## config.mk

```make
export PLATFORM = ihp-sg13g2
export DESIGN_NAME = rf_multiport_sb
export DESIGN_NICKNAME = d
export VERILOG_FILES = /design/src/rtl/rf_multiport_sb.sv
export SDC_FILE = /design/constraint.sdc
export NUM_CORES = 1
export LEC_CHECK = 0
export ABC_AREA = 1
export BUFFER_PORTS_ARGS = -buffer_cell sg13g2_buf_4
export CAP_MARGIN = 20
export CORE_MARGIN = 24
export CORE_UTILIZATION = 55
export DETAILED_ROUTE_END_ITERATION = 10
export PLACE_DENSITY_LB_ADDON = 0.15
export SLEW_MARGIN = 20
export SYNTH_ARGS = -nofsm -noshare
export SYNTH_HDL_FRONTEND = slang
export SYNTH_SLANG_ARGS = --single-unit
```

## constraint.sdc

```tcl
create_clock -name i_clk -period 1.5 [get_ports i_clk]
set_input_delay 0.15 -clock i_clk [delete_from_list [all_inputs] [get_ports i_clk]]
set_output_delay 0.15 -clock i_clk [all_outputs]
set_load 0.05 [all_outputs]
```

## src/rtl/rf_multiport_sb.sv

```systemverilog
// rf_multiport_sb: multi-read-port register file with a pending-bit
// scoreboard and a clear sweep that zeroes the array one entry per cycle.
// The array has no reset, so it can still map onto RAM.
// Optional build macro: RF_PARITY_EN. It adds one stored even-parity bit
// per entry and a per-port o_perr output.
module rf_multiport_sb #(
  parameter int XLEN      = 32,
  parameter int DEPTH     = 32,
  parameter int NRD       = 2,
  parameter int BYPASS_EN = 0,
  parameter int ZERO_REG  = 1,
  localparam int AW       = $clog2(DEPTH)
) (
  input  logic              i_clk,
  input  logic              i_rst_n,
  input  logic              i_clear,
  output logic              o_ready,
  input  logic [NRD*AW-1:0] i_raddr,
  output logic [NRD*XLEN-1:0] o_rdata,
  output logic [NRD-1:0]    o_rbusy,
  input  logic              i_wen,
  input  logic [AW-1:0]     i_waddr,
  input  logic [XLEN-1:0]   i_wdata,
  input  logic              i_set_busy,
  input  logic [AW-1:0]     i_set_addr
`ifdef RF_PARITY_EN
  ,
  output logic [NRD-1:0]    o_perr
`endif
);

`ifdef RF_PARITY_EN
  localparam int MW = XLEN + 1;
`else
  localparam int MW = XLEN;
`endif

  typedef enum logic {ST_CLEAR, ST_IDLE} state_t;

  state_t           state_q, state_d;
  logic [AW-1:0]    idx_q, idx_d;
  logic [DEPTH-1:0] busy_q, busy_d;
  logic             ready;
  logic             wr_ok, set_ok;
  logic             mem_we;
  logic [AW-1:0]    mem_waddr;
  logic [MW-1:0]    mem_wdata;
  logic [MW-1:0]    wr_word;

  logic [MW-1:0]    mem [DEPTH];

`ifdef RF_PARITY_EN
  // Even parity: the stored bit makes the total number of ones even.
  function automatic logic par_f(input logic [XLEN-1:0] d);
    return ^d;
  endfunction
`endif

  // Entry 0 is never written or marked busy when hardwired to zero.
  assign wr_ok  = ready && i_wen &&
                  !((ZERO_REG != 0) && (i_waddr == '0));
  assign set_ok = ready && i_set_busy &&
                  !((ZERO_REG != 0) && (i_set_addr == '0));

`ifdef RF_PARITY_EN
  assign wr_word = {par_f(i_wdata), i_wdata};
`else
  assign wr_word = i_wdata;
`endif

  // Sequencer next state: sweep idx through the array, then sit in IDLE.
  always_comb begin
    state_d = state_q;
    idx_d   = idx_q;
    ready   = 1'b0;
    case (state_q)
      ST_CLEAR: begin
        if (i_clear) begin
          idx_d = '0;
        end else if (idx_q == AW'(DEPTH - 1)) begin
          state_d = ST_IDLE;
          idx_d   = '0;
        end else begin
          idx_d = idx_q + 1'b1;
        end
      end
      ST_IDLE: begin
        ready = 1'b1;
        if (i_clear) begin
          state_d = ST_CLEAR;
          idx_d   = '0;
        end
      end
      default: begin
        state_d = ST_CLEAR;
        idx_d   = '0;
      end
    endcase
  end

  // Scoreboard next state: set beats writeback on the same address.
  always_comb begin
    busy_d = busy_q;
    if (!ready || i_clear) begin
      busy_d = '0;
    end else begin
      if (wr_ok)  busy_d[i_waddr]    = 1'b0;
      if (set_ok) busy_d[i_set_addr] = 1'b1;
    end
  end

  // Control registers with asynchronous reset back into the sweep.
  always_ff @(posedge i_clk or negedge i_rst_n) begin
    if (!i_rst_n) begin
      state_q <= ST_CLEAR;
      idx_q   <= '0;
      busy_q  <= '0;
    end else begin
      state_q <= state_d;
      idx_q   <= idx_d;
      busy_q  <= busy_d;
    end
  end

  // Single write port shared by the clear sweep and normal writeback.
  always_comb begin
    mem_we    = 1'b0;
    mem_waddr = i_waddr;
    mem_wdata = wr_word;
    if (state_q == ST_CLEAR) begin
      mem_we    = 1'b1;
      mem_waddr = idx_q;
      mem_wdata = '0;
    end else if (wr_ok) begin
      mem_we = 1'b1;
    end
  end

  // Storage array: no reset so it stays RAM-inferable.
  always_ff @(posedge i_clk) begin
    if (mem_we) mem[mem_waddr] <= mem_wdata;
  end

  assign o_ready = ready;

  for (genvar k = 0; k < NRD; k++) begin : g_rd
    logic [AW-1:0]   ra;
    logic [MW-1:0]   word;
    logic [XLEN-1:0] data;
    logic            busy;
    logic            zero_hit;
    logic            byp_hit;

    assign ra       = i_raddr[k*AW +: AW];
    assign word     = mem[ra];
    assign zero_hit = (ZERO_REG != 0) && (ra == '0);
    assign byp_hit  = (BYPASS_EN != 0) && i_wen && (i_waddr == ra);

    // Read mux: blanked during sweep, then zero reg, bypass, array.
    always_comb begin
      data = '0;
      busy = 1'b0;
      if (ready && !zero_hit) begin
        if (byp_hit) begin
          data = i_wdata;
          busy = i_set_busy && (i_set_addr == ra);
        end else begin
          data = word[XLEN-1:0];
          busy = busy_q[ra];
        end
      end
    end

    assign o_rdata[k*XLEN +: XLEN] = data;
    assign o_rbusy[k]              = busy;

`ifdef RF_PARITY_EN
    logic perr;
    // Parity check only applies to data actually taken from the array.
    always_comb begin
      perr = 1'b0;
      if (ready && !zero_hit && !byp_hit)
        perr = word[XLEN] ^ par_f(word[XLEN-1:0]);
    end
    assign o_perr[k] = perr;
`endif
  end

endmodule

```

## ihp-sg13g2_excerpts/config.mk

```make
# Excerpt of ihp-sg13g2/config.mk
# The design's config.mk overrides what is set with ?=.
export DONT_USE_CELLS += \
sg13g2_lgcp_1 \
sg13g2_sighold \
sg13g2_slgcp_1 \
sg13g2_dfrbp_2
export IO_PLACER_V ?= Metal2
export IO_PLACER_H ?= Metal3
export MIN_ROUTING_LAYER    ?= Metal2
export MAX_ROUTING_LAYER    ?= Metal5
```

## ihp-sg13g2_excerpts/tech.lef

```lef
# Excerpt of ihp-sg13g2/lef/sg13g2_tech.lef
LAYER Metal1
  TYPE ROUTING ;
  DIRECTION HORIZONTAL ;
  PITCH 0.42 ;
  WIDTH 0.16 ;
END Metal1
LAYER Metal2
  TYPE ROUTING ;
  DIRECTION VERTICAL ;
  PITCH 0.48 ;
  WIDTH 0.20 ;
END Metal2
LAYER Metal3
  TYPE ROUTING ;
  DIRECTION HORIZONTAL ;
  PITCH 0.42 ;
  WIDTH 0.20 ;
END Metal3
LAYER Metal4
  TYPE ROUTING ;
  DIRECTION VERTICAL ;
  PITCH 0.48 ;
  WIDTH 0.20 ;
END Metal4
LAYER Metal5
  TYPE ROUTING ;
  DIRECTION HORIZONTAL ;
  PITCH 0.42 ;
  WIDTH 0.20 ;
END Metal5
# Excerpt of ihp-sg13g2/lef/sg13g2_stdcell.lef
SITE CoreSite
  CLASS CORE ;
  SIZE 0.48 BY 3.78 ;
END CoreSite
```

## ihp-sg13g2_excerpts/setRC.tcl

```tcl
# Excerpt of ihp-sg13g2/setRC.tcl
# Resistance in kohm and capacitance in pF, per um of wire. Final timing uses extracted values instead.
set_layer_rc -layer Metal2 -resistance 2.53519E-03 -capacitance 1.69121E-04
set_layer_rc -layer Metal3 -resistance 1.54329E-03 -capacitance 1.82832E-04
set_layer_rc -layer Metal4 -resistance 6.31424E-04 -capacitance 1.66454E-04
set_layer_rc -layer Metal5 -resistance 6.84051E-04 -capacitance 8.57431E-05
set_wire_rc -signal -resistance 2.07259E-03 -capacitance 1.73072E-04
set_wire_rc -clock -resistance 2.48603E-03 -capacitance 1.44812E-04
```

## ihp-sg13g2_excerpts/cells.lib

```liberty
/* Excerpt of the cell library that the flow read, with its values unchanged. It holds, for a
   selection of cell families, the type with the most total area after synthesis (run 1). It also
   covers part of the worst setup path after synthesis (run 1). Delay tables are given for some arcs
   of that path. Further tables are examples, with their first few index points only. Other cells,
   attributes and tables are omitted. */
/* ihp-sg13g2/lib/sg13g2_stdcell_typ_1p20V_25C.lib */
library (sg13g2_stdcell_typ_1p20V_25C) {
  delay_model : table_lookup;
  capacitive_load_unit (1,pf);
  leakage_power_unit : "1pW";
  time_unit : "1ns";
  voltage_unit : "1V";
  nom_temperature : 25;
  nom_voltage : 1.2;
  operating_conditions (sg13g2_stdcell_typ_1p20V_25C) {
    process : 1;
    temperature : 25;
    voltage : 1.2;
  }
  power_lut_template (POWER_7x7ds1) {
    variable_1 : input_transition_time;
    variable_2 : total_output_net_capacitance;
  }
  lu_table_template (TIMING_DELAY_7x7ds1) {
    variable_1 : input_net_transition;
    variable_2 : total_output_net_capacitance;
  }
  power_lut_template (passive_POWER_7x1ds1) {
    variable_1 : input_transition_time;
  }
  cell (sg13g2_dfrbpq_1) {
    area : 48.9888;
    cell_leakage_power : 510.516;
    pin (Q) {
      direction : "output";
      function : "IQ";
      timing () {
        related_pin : "CLK";
        timing_sense : non_unate;
        timing_type : rising_edge;
        cell_rise (TIMING_DELAY_7x7ds1) {
          index_1 ("0.0186, 0.0966, 0.174, 0.3294, 0.6408, 1.263, 2.5074");
          index_2 ("0.001, 0.0234, 0.039, 0.0648, 0.108, 0.18, 0.3");
          values ( \
            "0.156312, 0.221556, 0.264872, 0.336742, 0.456284, 0.655461, 0.98727", \
            "0.193883, 0.259702, 0.303134, 0.374646, 0.494267, 0.693571, 1.02603", \
            "0.219552, 0.28525, 0.328671, 0.400172, 0.519756, 0.718981, 1.05283", \
            "0.258003, 0.323679, 0.367198, 0.438686, 0.558207, 0.75734, 1.0894", \
            "0.313349, 0.378983, 0.422406, 0.494019, 0.613563, 0.812697, 1.14462", \
            "0.389671, 0.455303, 0.498808, 0.570266, 0.689911, 0.889149, 1.22102", \
            "0.492522, 0.55849, 0.601935, 0.673454, 0.793027, 0.992345, 1.32417" \
          );
        }
      }
    }
    pin (CLK) {
      direction : "input";
      capacitance : 0.00276968;
      rise_capacitance : 0.00296935;
      fall_capacitance : 0.00253673;
      internal_power () {
        rise_power (passive_POWER_7x1ds1) {
          index_1 ("0.0186, 0.0966");
          values ( \
            "0.0110468, 0.0106605" \
          );
        }
      }
    }
    pin (D) {
      direction : "input";
      capacitance : 0.00141962;
      rise_capacitance : 0.00140953;
      fall_capacitance : 0.00142972;
    }
    pin (RESET_B) {
      direction : "input";
      capacitance : 0.00508666;
      rise_capacitance : 0.00509659;
      fall_capacitance : 0.00507838;
    }
    ff (IQ,IQN) {
      clear : "RESET_B'";
      clocked_on : "CLK";
      next_state : "D";
    }
  }
  cell (sg13g2_inv_1) {
    area : 5.4432;
    cell_leakage_power : 63.0032;
    pin (Y) {
      direction : "output";
      function : "!(A)";
    }
    pin (A) {
      direction : "input";
      capacitance : 0.00286745;
      rise_capacitance : 0.0029192;
      fall_capacitance : 0.00281571;
    }
  }
  cell (sg13g2_nand2_1) {
    area : 7.2576;
    cell_leakage_power : 81.2456;
    pin (Y) {
      direction : "output";
      function : "!(A*B)";
      timing () {
        related_pin : "A";
        timing_sense : negative_unate;
        timing_type : combinational;
        cell_fall (TIMING_DELAY_7x7ds1) {
          index_1 ("0.0186, 0.0966, 0.174, 0.3294, 0.6408, 1.263, 2.5074");
          index_2 ("0.001, 0.0234, 0.039, 0.0648, 0.108, 0.18, 0.3");
          values ( \
            "0.0301493, 0.124142, 0.187883, 0.29313, 0.469409, 0.762919, 1.25192", \
            "0.0529312, 0.165599, 0.230177, 0.335584, 0.511926, 0.805905, 1.2946", \
            "0.0657727, 0.201198, 0.27019, 0.377409, 0.55381, 0.84744, 1.33675", \
            "0.083334, 0.257155, 0.338092, 0.455491, 0.636576, 0.930417, 1.41947", \
            "0.108238, 0.339725, 0.442995, 0.58445, 0.789091, 1.09727, 1.58804", \
            "0.142924, 0.458353, 0.594399, 0.778627, 1.03151, 1.38982, 1.91688", \
            "0.191579, 0.617376, 0.80621, 1.05328, 1.38733, 1.84044, 2.47157" \
          );
        }
      }
      internal_power () {
        related_pin : "B";
        rise_power (POWER_7x7ds1) {
          index_1 ("0.0186, 0.0966");
          index_2 ("0.001, 0.0234");
          values ( \
            "0.00191815, 0.00206323", \
            "0.00176814, 0.00192937" \
          );
        }
      }
    }
    pin (A) {
      direction : "input";
      capacitance : 0.00288593;
      rise_capacitance : 0.00292764;
      fall_capacitance : 0.00284422;
    }
    pin (B) {
      direction : "input";
      capacitance : 0.00297812;
      rise_capacitance : 0.00309603;
      fall_capacitance : 0.0028602;
    }
  }
  cell (sg13g2_nor2_2) {
    area : 10.8864;
    pin (Y) {
      direction : "output";
      function : "!(A+B)";
      timing () {
        related_pin : "A";
        timing_sense : negative_unate;
        timing_type : combinational;
        cell_rise (TIMING_DELAY_7x7ds1) {
          index_1 ("0.0186, 0.0966, 0.174, 0.3294, 0.6408, 1.263, 2.5074");
          index_2 ("0.001, 0.0234, 0.039, 0.0648, 0.108, 0.18, 0.3");
          values ( \
            "0.0393946, 0.106203, 0.15156, 0.226241, 0.351065, 0.55913, 0.905332", \
            "0.0627281, 0.136898, 0.183051, 0.258155, 0.383367, 0.591488, 0.938075", \
            "0.0745904, 0.16073, 0.209575, 0.286174, 0.411712, 0.620061, 0.966714", \
            "0.0886413, 0.198483, 0.254663, 0.338018, 0.468399, 0.678387, 1.02547", \
            "0.103554, 0.253653, 0.325128, 0.424193, 0.570256, 0.792368, 1.14477", \
            "0.12346, 0.326083, 0.422011, 0.551189, 0.728166, 0.984079, 1.36435", \
            "0.151259, 0.4223, 0.551574, 0.725507, 0.961217, 1.27751, 1.72753" \
          );
        }
      }
    }
    pin (A) {
      direction : "input";
      capacitance : 0.00580332;
      rise_capacitance : 0.0057576;
      fall_capacitance : 0.00584904;
    }
    pin (B) {
      direction : "input";
      capacitance : 0.00560432;
      rise_capacitance : 0.00575112;
      fall_capacitance : 0.00545751;
    }
  }
  cell (sg13g2_o21ai_1) {
    area : 9.072;
    cell_leakage_power : 126.64;
    pin (Y) {
      direction : "output";
      function : "!((A1+A2)*B1)";
    }
    pin (A1) {
      direction : "input";
      capacitance : 0.00337155;
      rise_capacitance : 0.00346418;
      fall_capacitance : 0.00327892;
    }
    pin (A2) {
      direction : "input";
      capacitance : 0.0033406;
      rise_capacitance : 0.00352754;
      fall_capacitance : 0.00315366;
    }
    pin (B1) {
      direction : "input";
      capacitance : 0.00320963;
      rise_capacitance : 0.00329962;
      fall_capacitance : 0.00311964;
    }
  }
}
```

# Yosys cells after proc, flatten, opt, wreduce, memory -nomap -nowiden
# Memory sizes are Yosys's and may differ from the RTL's.
# Cells that the tools add are included.
[totals]
wordCells = 66
mem_bits_rw = 1024
in_bits = 57
memories = 1
reg_bits = 38
output_inout_bits = 67
[classes]
n_bitwise = 4
reduce_logical = 18
n_eq_ne = 2
n_addsub = 1
mux = 31
n_lt_le_gt_ge = 6
[memory_table]
columns = ["name", "words", "width", "rd", "rd_ports_with_merged_regs", "wr", "line_no", "source"]
rows = [
  ["mem", 32, 32, 2, 0, 1, "50", "logic [MW-1:0] mem [DEPTH];"],
]
[op_table]
columns = ["operator", "n"]
rows = [
  ["two-way mux 32 bit", 7],
  ["AND 32 bit", 1],
  ["NOT 32 bit", 1],
  ["bitwise OR 32 bit", 1],
  ["< comparator 5 x 6 -> 1 bit (second input constant)", 4],
  ["zero test 5 bit", 4],
  ["two-way mux 5 bit", 4],
  ["two-way mux 1 bit", 14],
  ["binary-select mux 1 bit (select 5 bit)", 2],
  ["demux 1 bit (select 5 bit)", 2],
  [">= comparator 5 x 1 -> 1 bit (second input constant)", 2],
  ["case mux 5 bit (2 select lines)", 1],
  ["logical AND 1 bit", 8],
  ["adder 5 x 1 -> 5 bit (second input constant)", 1],
  ["equality test 5 bit (second input constant)", 1],
  ["zero test 1 bit", 5],
  ["!= test 2 bit (second input constant)", 1],
  ["case mux 1 bit (2 select lines)", 1],
  ["logical OR 1 bit", 1],
  ["NOT 1 bit", 1],
]

# Logic depth before layout (Yosys ltp)
# Gate-level depths: netlist (run 1).
[depth]
depth_word = 11
mapped_depth = 15
depth_no_buf = 10

# Worst setup path after synthesis (run 1)
# Ideal clock, no wire load.
[synth_timing]
path_type = "register to register"
from = "register state_q"
to = "memory mem[6][29] (netlist name)"
path_stages_with_launch = 14
t_required_ps = 1374
setup_slack_ps = 5
n_path_buf = 6
setup_time_ps = 126
arrival_ps = 1369
period_less_slack_ps = 1495
cell_sequence = "dfrbpq_1 > buf_16 > buf_16 > nand2_1 > o21ai_1 > buf_4 > inv_2 > nor2_2 > buf_4 > nor2b_2 > buf_16 > buf_16 > nand2_1 > o21ai_1"
[synth_between]
elab_chain_cells = 7
word_cells_on_any_way = 9
cone_classes = "mux (7); reduce/logical (2)"
[synth_lines]
columns = ["item", "line_no", "source"]
rows = [
  ["from (decl)", "40", "state_t state_q, state_d;"],
  ["from (signal assigned)", "119", "state_q <= state_d;"],
  ["two-way mux 1 bit", "76", "case (state_q)"],
  ["logical AND 1 bit (2 in series)", "60", "assign wr_ok = ready && i_wen &&"],
  ["two-way mux 1 bit", "134", "end else if (wr_ok) begin"],
  ["two-way mux 1 bit", "130", "if (state_q == ST_CLEAR) begin"],
  ["two-way mux 1 bit", "141", "if (mem_we) mem[mem_waddr] <= mem_wdata;"],
  ["two-way mux 1 bit (not written as such)", "141", ""],
  ["to (decl)", "50", ""],
]
# Several ways; a longest one is shown, not always the timed one.

# Use of the excerpt's cells after synthesis (run 1)
[synth_cells_by_type]
columns = ["cell_type", "n", "total_area_um2"]
rows = [
  ["dfrbpq_1", 1062, 52026.1],
  ["nand2_1", 3173, 23028.4],
  ["o21ai_1", 861, 7811.0],
  ["inv_1", 888, 4833.6],
  ["nor2_2", 13, 141.5],
  ["other types (20)", 3912, 42540.4],
  ["all cells", 9909, 130381.0],
]

# Worst setup path after synthesis (run 1), arc by arc
# Ideal clock, no wire load.
[synth_path_start]
path_type = "register to register"
launch_clock_arrival_ns = 0.0000
[synth_path_arcs]
columns = ["cell_type", "pins", "edge_in_out", "input_transition_ns", "load_cap_pF", "cell_delay_ns", "t_out_ns"]
rows = [
  ["dfrbpq_1", "CLK->Q", "rise->rise", 0.0000, 0.0673, 0.3347, 0.3347],
  ["buf_16", "A->X", "rise->rise", 0.2792, 0.0434, 0.1512, 0.4859],
  ["buf_16", "A->X", "rise->rise", 0.0367, 0.0404, 0.0726, 0.5584],
  ["nand2_1", "A->Y", "rise->fall", 0.0248, 0.0031, 0.0410, 0.5994],
  ["o21ai_1", "B1->Y", "fall->rise", 0.0316, 0.0039, 0.0405, 0.6399],
  ["buf_4", "A->X", "rise->rise", 0.0773, 0.0288, 0.1252, 0.7651],
  ["inv_2", "A->Y", "rise->fall", 0.0475, 0.0234, 0.0553, 0.8205],
  ["nor2_2", "A->Y", "fall->rise", 0.0457, 0.0039, 0.0564, 0.8768],
  ["buf_4", "A->X", "rise->rise", 0.0451, 0.0204, 0.1009, 0.9777],
  ["nor2b_2", "B_N->Y", "rise->rise", 0.0385, 0.0173, 0.1366, 1.1143],
  ["buf_16", "A->X", "rise->rise", 0.0902, 0.0898, 0.1084, 1.2227],
  ["buf_16", "A->X", "rise->rise", 0.0389, 0.0305, 0.0716, 1.2943],
  ["nand2_1", "A->Y", "rise->fall", 0.0225, 0.0031, 0.0403, 1.3346],
  ["o21ai_1", "B1->Y", "fall->rise", 0.0396, 0.0014, 0.0341, 1.3687],
]
[synth_path_end]
arrival_ns = 1.3687
t_required_ns = 1.3737
setup_slack_ns = 0.0050

==> reports/metrics.yaml, run 1 <==
pwr:
  leakagePower_nw: 5378
  finalPower_mw: 76.39
  internal_power_mw: 60.95
  pwr-share-clk: 0.365
  ir_drop_mv: 35.78
  seq_power_share: 0.517
  p_per_area_nw_per_um2: 432.5
  p_comb_frac: 0.118
  p_sw_frac: 0.2020
  power_switching_mw: 15.43
synth:
  yosysWarnings: 1
  synthesis.area_um2: 130400
  ys_seq_area_frac: 0.3990
  synth.distinct_cells: 25
  syn_avg_cell_area_um2: 13.16
  ys_seq_elements: 1062
  synth_top_area_cell: "dfrbpq_1"
  synthCells: 9909
  synth_area_leaders: "dfrbpq_1 (40%), nand2_1 (18%), nand3_1 (7.9%)"
  yosys.area.top_type_share: 0.3990
die:
  nWellTaps: 0
  die_h_um: 534.9
  core_um2: 235500
  num_io_pins: 124
  die_x_um: 534.9
  dieArea_um2: 286100
  initial_core_util: 0.5536
  std_cell_rows: 128
global_routing:
  grt_util_all_layers: 0.1827
  gr-total-overflow: 0
  grt_max_degree: 17
  grt_pass1_wl_um: 597700
  antenna_found_initial: 1
  grt_pass1_vias: 73680
sta:
  finalHoldViolCount: 0
  period_share: 1.326
  fin_setup_tns_ns: -312.39
  fin_crit_ns: 1.989
  report.final.setup_viol: 1092
  finClkSkew_ns: 0.02775
  fmax_ghz: 0.5029
  whs_ns: 0.08277
  drv_fanout: 1
  final_max_slew_viol_count: 0
  worstMarginPinSlew_ns: 0.4193
  rsz0062_at_grt: "yes"
  max_slew_margin: 0.8328
  worst_slack_ns: -0.4886
route:
  routedWlPerCell_um: 34.02
  first_pass_iters: 7
  drt_iter0_drc: 8012
  routed_wl_um: 428900
  viasPerCell: 6.365
  via_count: 80230
  drc: 0
  ant_nets: 0
placement:
  dp.cells: 12090
  gp_congestion: 0.5810
  hpwl_um: 318100
  portBuffers: 123
critical_path:
  start_kind: "flip-flop"
  r2r-start: "mem[8][27]$_DFFE_PP_"
  end_kind: "flip-flop"
  crit_arrival_ns: 2.30
  slowest_delay_ns: 0.17
  path_buf_inv: 22
  path_cells: "inv_2, buf_1, buf_1, buf_1, buf_1, buf_1, buf_1, buf_1, buf_1, buf_1, buf_1, buf_1, buf_1, buf_1, buf_1, buf_1, buf_1, buf_1, buf_1, buf_1, buf_1, buf_2, o21ai_1"
  path_max_fanout: 3
  reg2reg_depth: 23
  critical_path_class: "flip-flop to flip-flop"
  crit_path_frequent_cell: "buf_1"
  required_ns: 1.81
  r2r_end: "mem[8][27]$_DFFE_PP_"
  crit_path_top_delay_cell: "dfrbpq_1"
  reg2reg_slack_ns: -0.49
  critical_path.top_delay_family: "buffers and inverters"
cells_and_area:
  fin_nets: 12660
  drive_above_1_share: 0.2416
  area_delta_synth_final_pct: 35.47
  stdcell_count: 12610
  n_antenna_cell: 0
  finish.utilization: 0.7500
min_path:
  hold_class: "input port to flip-flop"
  holdPathStages: 6
  hp-start: "i_wdata[27]"
  hold_end: "mem[6][27]$_DFFE_PP_"
clock_network:
  clockBufferDepth: 4
  clk_pin_slew_ns: 0.02
  cts-root-buf: "buf_16"
  clkSinkCount: 1062
  cts_tree: "built"
  ctsHtreeMaxLevel: 5
  clk_latency_ns: 0.47
  numCtsBuffers: 182
run_status:
  outcome: "finished with violations"
  violations: "fanout limit, setup timing"
job:
  maxCapViolCount: 0
## cell type report
class | count | area (um^2)
multi-input cells | 7007 | 61230
flip-flops and latches | 1062 | 52150
clock buffers | 187 | 8482
fillers | 10080 | 58870
inverters | 900 | 5206
clock inverters | 1 | 7.258
tie cells | 1024 | 7432
repair buffers | 2424 | 42120
## timing repair
action,4_1_cts,5_1_grt
endpoints found under the hold margin,77,1
gates resized for setup,1290,269
setup buffers,218,113
setup endpoints to repair,1088,1093
pin swaps,198,128
hold buffers,35,1
## cells in the mapped netlist
cell,instances
nor3_2,4
nand4_1,520
buf_16,72
nor2b_1,69
buf_2,386
nor2_1,373
dfrbpq_1,1062
nor3_1,17
nand2_1,3173
nand3_1,1136
buf_8,174
nor2_2,13
nand2_2,474
inv_2,11
tiehi,1
nor2b_2,15
a21oi_2,18
buf_1,145
o21ai_1,861
a21oi_1,279
nor4_1,3
nand2b_1,52
inv_4,1
inv_1,888
buf_4,162
## logic make-up after synthesis
logic type	share of synthesized area
other cells	0.00005566
simple gates	0.3723
flops	0.3990
compound gates	0.08133
buf+inv	0.1473
## layout by cell type, fill, tap and decap left out, types with 81 or more instances in the layout
cell type	instances
a21oi_1	257
nand4_1	520
tiehi	1024
nor2_1	333
dfrbpq_1	993
buf_8	672
nand2_1	2741
buf_1	828
inv_2	137
nand3_1	1136
buf_16	471
buf_4	240
buf_2	364
nor2b_2	81
nand2_2	906
inv_1	757
o21ai_1	861
## metrics by stage
stage / cell area, um^2 / worst slack, ns
final: 176600 / -0.4886
after global routing: 176600 / -0.6411
after CTS: 174100 / -0.5098
after detailed placement: 154200 / -1.401
after global placement: 154000 / -0.7305
after floorplan: 137800 / 0.004970
## layer usage
metal | track usage | share of wire | vias up | routed length, um
Metal3 | 0.2907 | 0.43 | 6244 | 183200
Metal4 | 0.03131 | 0.13 | 317 | 56760
Metal5 | 0.003790 | 0.011 | - | 4893
Metal2 | 0.4191 | 0.43 | 36660 | 184000
Metal1 | - | - | 37010 | -
## power groups by stage
stage | logic (mW) | registers, mW | clock network, mW
after detailed placement | 7.79 | 39.7 | 0
after CTS | 8.41 | 39.5 | 27.5
after floorplan | 4.48 | 39.6 | 0
after global routing | 9.57 | 39.6 | 28.8
final | 9.00 | 39.5 | 27.9
after global placement | 7.60 | 39.7 | 0
## worst max-delay path by stage
stage | startpoint | endpoint | slack (ns) | cells past startpoint
finish | mem[8][27]$_DFFE_PP_ | mem[8][27]$_DFFE_PP_ | -0.49 | 23
global route | mem[8][27]$_DFFE_PP_ | mem[8][27]$_DFFE_PP_ | -0.64 | 23
CTS | mem[24][27]$_DFFE_PP_ | o_rdata[27] | -0.51 | 9
detailed placement | i_raddr[5] | o_rdata[47] | -1.40 | 17
global placement | i_raddr[0] | o_rdata[29] | -0.73 | 14
floorplan | state_q$_DFF_PN0_ | mem[6][29]$_DFFE_PP_ | 0.005 | 13
## state kept, by name (all words and copies together) (netlist names)
name / count
mem: 1024
state_q: 1
busy_q: 32
idx_q: 5
## worst reg2reg max path: cells and delay by family (launching register included)
kind / cells / stage delay, ns
compound gates: 1 / 0.05
buf+inv: 22 / 1.68
flops: 1 / 0.17
Power figures use the tool's default switching activity.
==> run 2: changes to the inputs <==
--- a/config.mk
+++ b/config.mk
@@ -5,7 +5,6 @@
 export SDC_FILE = /design/constraint.sdc
 export NUM_CORES = 1
 export LEC_CHECK = 0
-export ABC_AREA = 1
 export BUFFER_PORTS_ARGS = -buffer_cell sg13g2_buf_4
 export CAP_MARGIN = 20
 export CORE_MARGIN = 24
==> run 2 against run 1 <==
Against the previous run:
- the run still ends with fanout limit, setup timing unresolved
- first-iteration DRC count decreased by 66%
- via count fell by 45%
- clock-buffer cell count unchanged
- highest routed layer unchanged
- critical path depth shrank 11
==> reports/metrics.yaml, run 2 <==
die:
  num_io_pins: 124  # unchanged
  dieArea_um2: 247900  # -13%
  core_um2: 200600  # -15%
  initial_core_util: 0.5549  # +0.001270
  nWellTaps: 0  # unchanged
  die_h_um: 497.9  # -6.9%
  die_x_um: 497.9  # -6.9%
  std_cell_rows: 118  # -7.8%
clock_network:
  clockBufferDepth: 4  # unchanged
  ctsHtreeMaxLevel: 5  # unchanged
  cts_tree: "built"
  clk_latency_ns: 0.42  # -0.05 ns
  numCtsBuffers: 182  # unchanged
  clk_pin_slew_ns: 0.02  # about the same
  cts-root-buf: "buf_16"
  clkSinkCount: 1062  # unchanged
pwr:
  leakagePower_nw: 4997  # -7.1%
  ir_drop_mv: 22.49  # -37%
  finalPower_mw: 70.87  # -7.2%
  p_per_area_nw_per_um2: 500.7  # +16%
cells_and_area:
  stdcell_count: 6698  # -47%
  fin_area_um2: 141500  # -20%
  drive_above_1_share: 0.2039  # -0.03763
  final_cell_mix: "mux2_1 (1308), tiehi (1024), dfrbpq_1 (906)"
  reg_top3: "mem: 1024 flops, busy_q: 32 flops, idx_q: 5 flops"
  regMostFlops: "mem"
  final_common_cell: "mux2_1"
  n_antenna_cell: 0  # unchanged
  fin_nets: 6751  # -47%
  largest_reg_flops: 1024  # unchanged
  area_delta_synth_final_pct: 27.14
route:
  wl_metal3_um: 125000  # -32%
  via_count: 44030  # -45%
  drt_iter0_drc: 2721  # -66%
  wl_metal4_um: 13430  # -76%
  viasPerCell: 6.574  # +3.3%
  routedWlPerCell_um: 41.07  # +21%
  wl_metal2_um: 136500  # -26%
  routed_wl_um: 275100  # -36%
  drc: 0  # unchanged
  first_pass_iters: 5  # -2
  ant_nets: 0  # unchanged
synth:
  synthesis.area_um2: 111300  # -15%
  synthFlopType: "dfrbpq_1"
  yosysWarnings: 1  # unchanged
  yosysMostFrequentCell: "mux2_1"
  synth.distinct_cells: 39  # +56%
  ys_seq_elements: 1062  # unchanged
  ys_seq_area_frac: 0.4673  # +0.06832
  synthCells: 4702  # -53%
  synth_top_area_cell: "dfrbpq_1"
  synth_area_leaders: "dfrbpq_1 (47%), mux2_1 (21%), mux4_1 (11%)"
  syn_avg_cell_area_um2: 23.68  # +80%
  yosys.area.top_type_share: 0.4673  # +0.06832
  synth_common_cells: "mux2_1 (1308), dfrbpq_1 (1062), nand2_1 (355)"
critical_path:
  critical_path_class: "input port to output pin"
  end_kind: "output pin"
  required_ns: 1.35  # -0.46 ns
  crit_arrival_ns: 1.66  # -0.64 ns
  path_max_fanout: 8  # +5
  start_kind: "input port"
sta:
  worst_slack_ns: -0.3106  # +0.1781 ns
  max_slew_margin: 0.8366  # +0.003877
  report.final.setup_viol: 124  # -89%
  worstMarginPinSlew_ns: 0.4096  # -0.009722 ns
  rsz0062_at_grt: "yes"
  fin_crit_ns: 1.811  # -0.1781 ns
  drv_fanout: 1  # unchanged
  finClkSkew_ns: 0.01376  # -0.01399 ns
  fin_setup_tns_ns: -10.25  # +302.14 ns
  whs_ns: 0.09299  # +0.01021 ns
  finalHoldViolCount: 0  # unchanged
  fmax_ghz: 0.5523  # +9.8%
  period_share: 1.207  # -0.1187
  final_max_slew_viol_count: 0  # unchanged
placement:
  gp_congestion: 0.4943  # -15%
  portBuffers: 123  # unchanged
  place_area_um2: 129000  # -16%
  dp.cells: 6372  # -47%
  hpwl_um: 210600  # -34%
global_routing:
  grt_max_degree: 17  # unchanged
  antenna_found_initial: 1  # unchanged
  gr-total-overflow: 0  # unchanged
  grt_pass1_wl_um: 387900  # -35%
  grt_util_all_layers: 0.1381  # -0.04456
  grt_pass1_vias: 45150  # -39%
run_status:
  violations: "fanout limit, setup timing"
  outcome: "finished with violations"
min_path:
  hold_class: "input port to flip-flop"
job:
  maxCapViolCount: 0  # unchanged
run 2: changes by cell type after synthesis, moves of 123 or more:
| cell | delta |
|---|---|
| o21ai_1 | -823 |
| mux4_1 | +331 |
| inv_1 | -879 |
| nand4_1 | -450 |
| nand2_1 | -2818 |
| nand2b_1 | +148 |
| nand2_2 | -466 |
| nand3_1 | -936 |
| mux2_1 | +1308 |
| nor2_1 | -354 |
| a21oi_1 | -231 |
| buf_2 | -134 |
| a221oi_1 | +123 |
run 2: where the power goes:
part	internal [mW]	switching (mW)
logic	2.65	2.11
clock network	18.1	9.13
registers	38.7	0.123
run 2: path summary, 6_finish.rpt:
check                                    startpoint              endpoint  slack [ns]  cells after the start
worst max-delay path                     i_raddr[1]           o_rdata[31]       -0.31                     12
worst min-delay path                    i_wdata[30]  mem[9][30]$_DFFE_PP_        0.09                      3
worst max register to register    state_q$_DFF_PN0_  mem[18][2]$_DFFE_PP_       -0.04                     11
worst min register to register  mem[0][9]$_DFFE_PP_   mem[0][9]$_DFFE_PP_        0.29                      1
max in group asynchronous                   i_rst_n  busy_q[21]$_DFF_PN0_        0.73                      4
min in group asynchronous                   i_rst_n   busy_q[5]$_DFF_PN0_        0.31                      2
run 2: logic make-up after synthesis:
kind of cell              Yosys count  synth area share
muxes                            1639            0.3265
and+or+nand+nor                  1119           0.09232
DFF                              1062            0.4673
buffers and inverters             599           0.08245
AOI/OAI and AO/OA                 278           0.03082
xor gates and xnor gates            4         0.0005216
other                               1        0.00006519
run 2: final cells by class:
class                           count  area, um^2
Inverter                           10       67.13
Sequential cell                  1062       52310
Clock buffer                      187        8482
Fill cell                        8260       59080
Multi-Input combinational cell   3040       50220
Clock inverter                      1       7.258
Timing Repair Buffer             1374       23020
Tie cell                         1024        7432
run 2: repair_timing:
action	in CTS	in global routing
hold endpoints to repair	54	4
hold buffers	19	2
setup buffers	59	69
pin swaps	44	49
setup endpoints to repair	296	870
gates resized for setup	189	230
run 2: per-stage QoR:
| step | setup slack (ns) | utilization |
|---|---|---|
| floorplan | -0.009186 | - |
| global placement | -0.3118 | 0.6431 |
| detailed placement | -0.5338 | 0.6432 |
| CTS | -0.3470 | 0.6962 |
| global route | -0.4059 | 0.7055 |
| finish | -0.3106 | 0.7055 |
run 2: worst max-delay path, stage by stage:
cell and delay (ns):
buf_4 0.15, buf_8 0.12, buf_8 0.08, buf_16 0.06
buf_4 0.13, buf_8 0.10, nand2_1 0.06, nand3_1 0.07
nand4_1 0.22, a221oi_1 0.28, buf_2 0.15, buf_8 0.09
run 2: per-layer routing:
| metal | up-vias | part of all wire | global-route usage |
|---|---|---|---|
| Metal2 | 21110 | 0.50 | 0.3247 |
| Metal5 | - | 0.00057 | 0.0001893 |
| Metal4 | 6 | 0.049 | 0.008359 |
| Metal1 | 21500 | - | - |
| Metal3 | 1421 | 0.45 | 0.2285 |
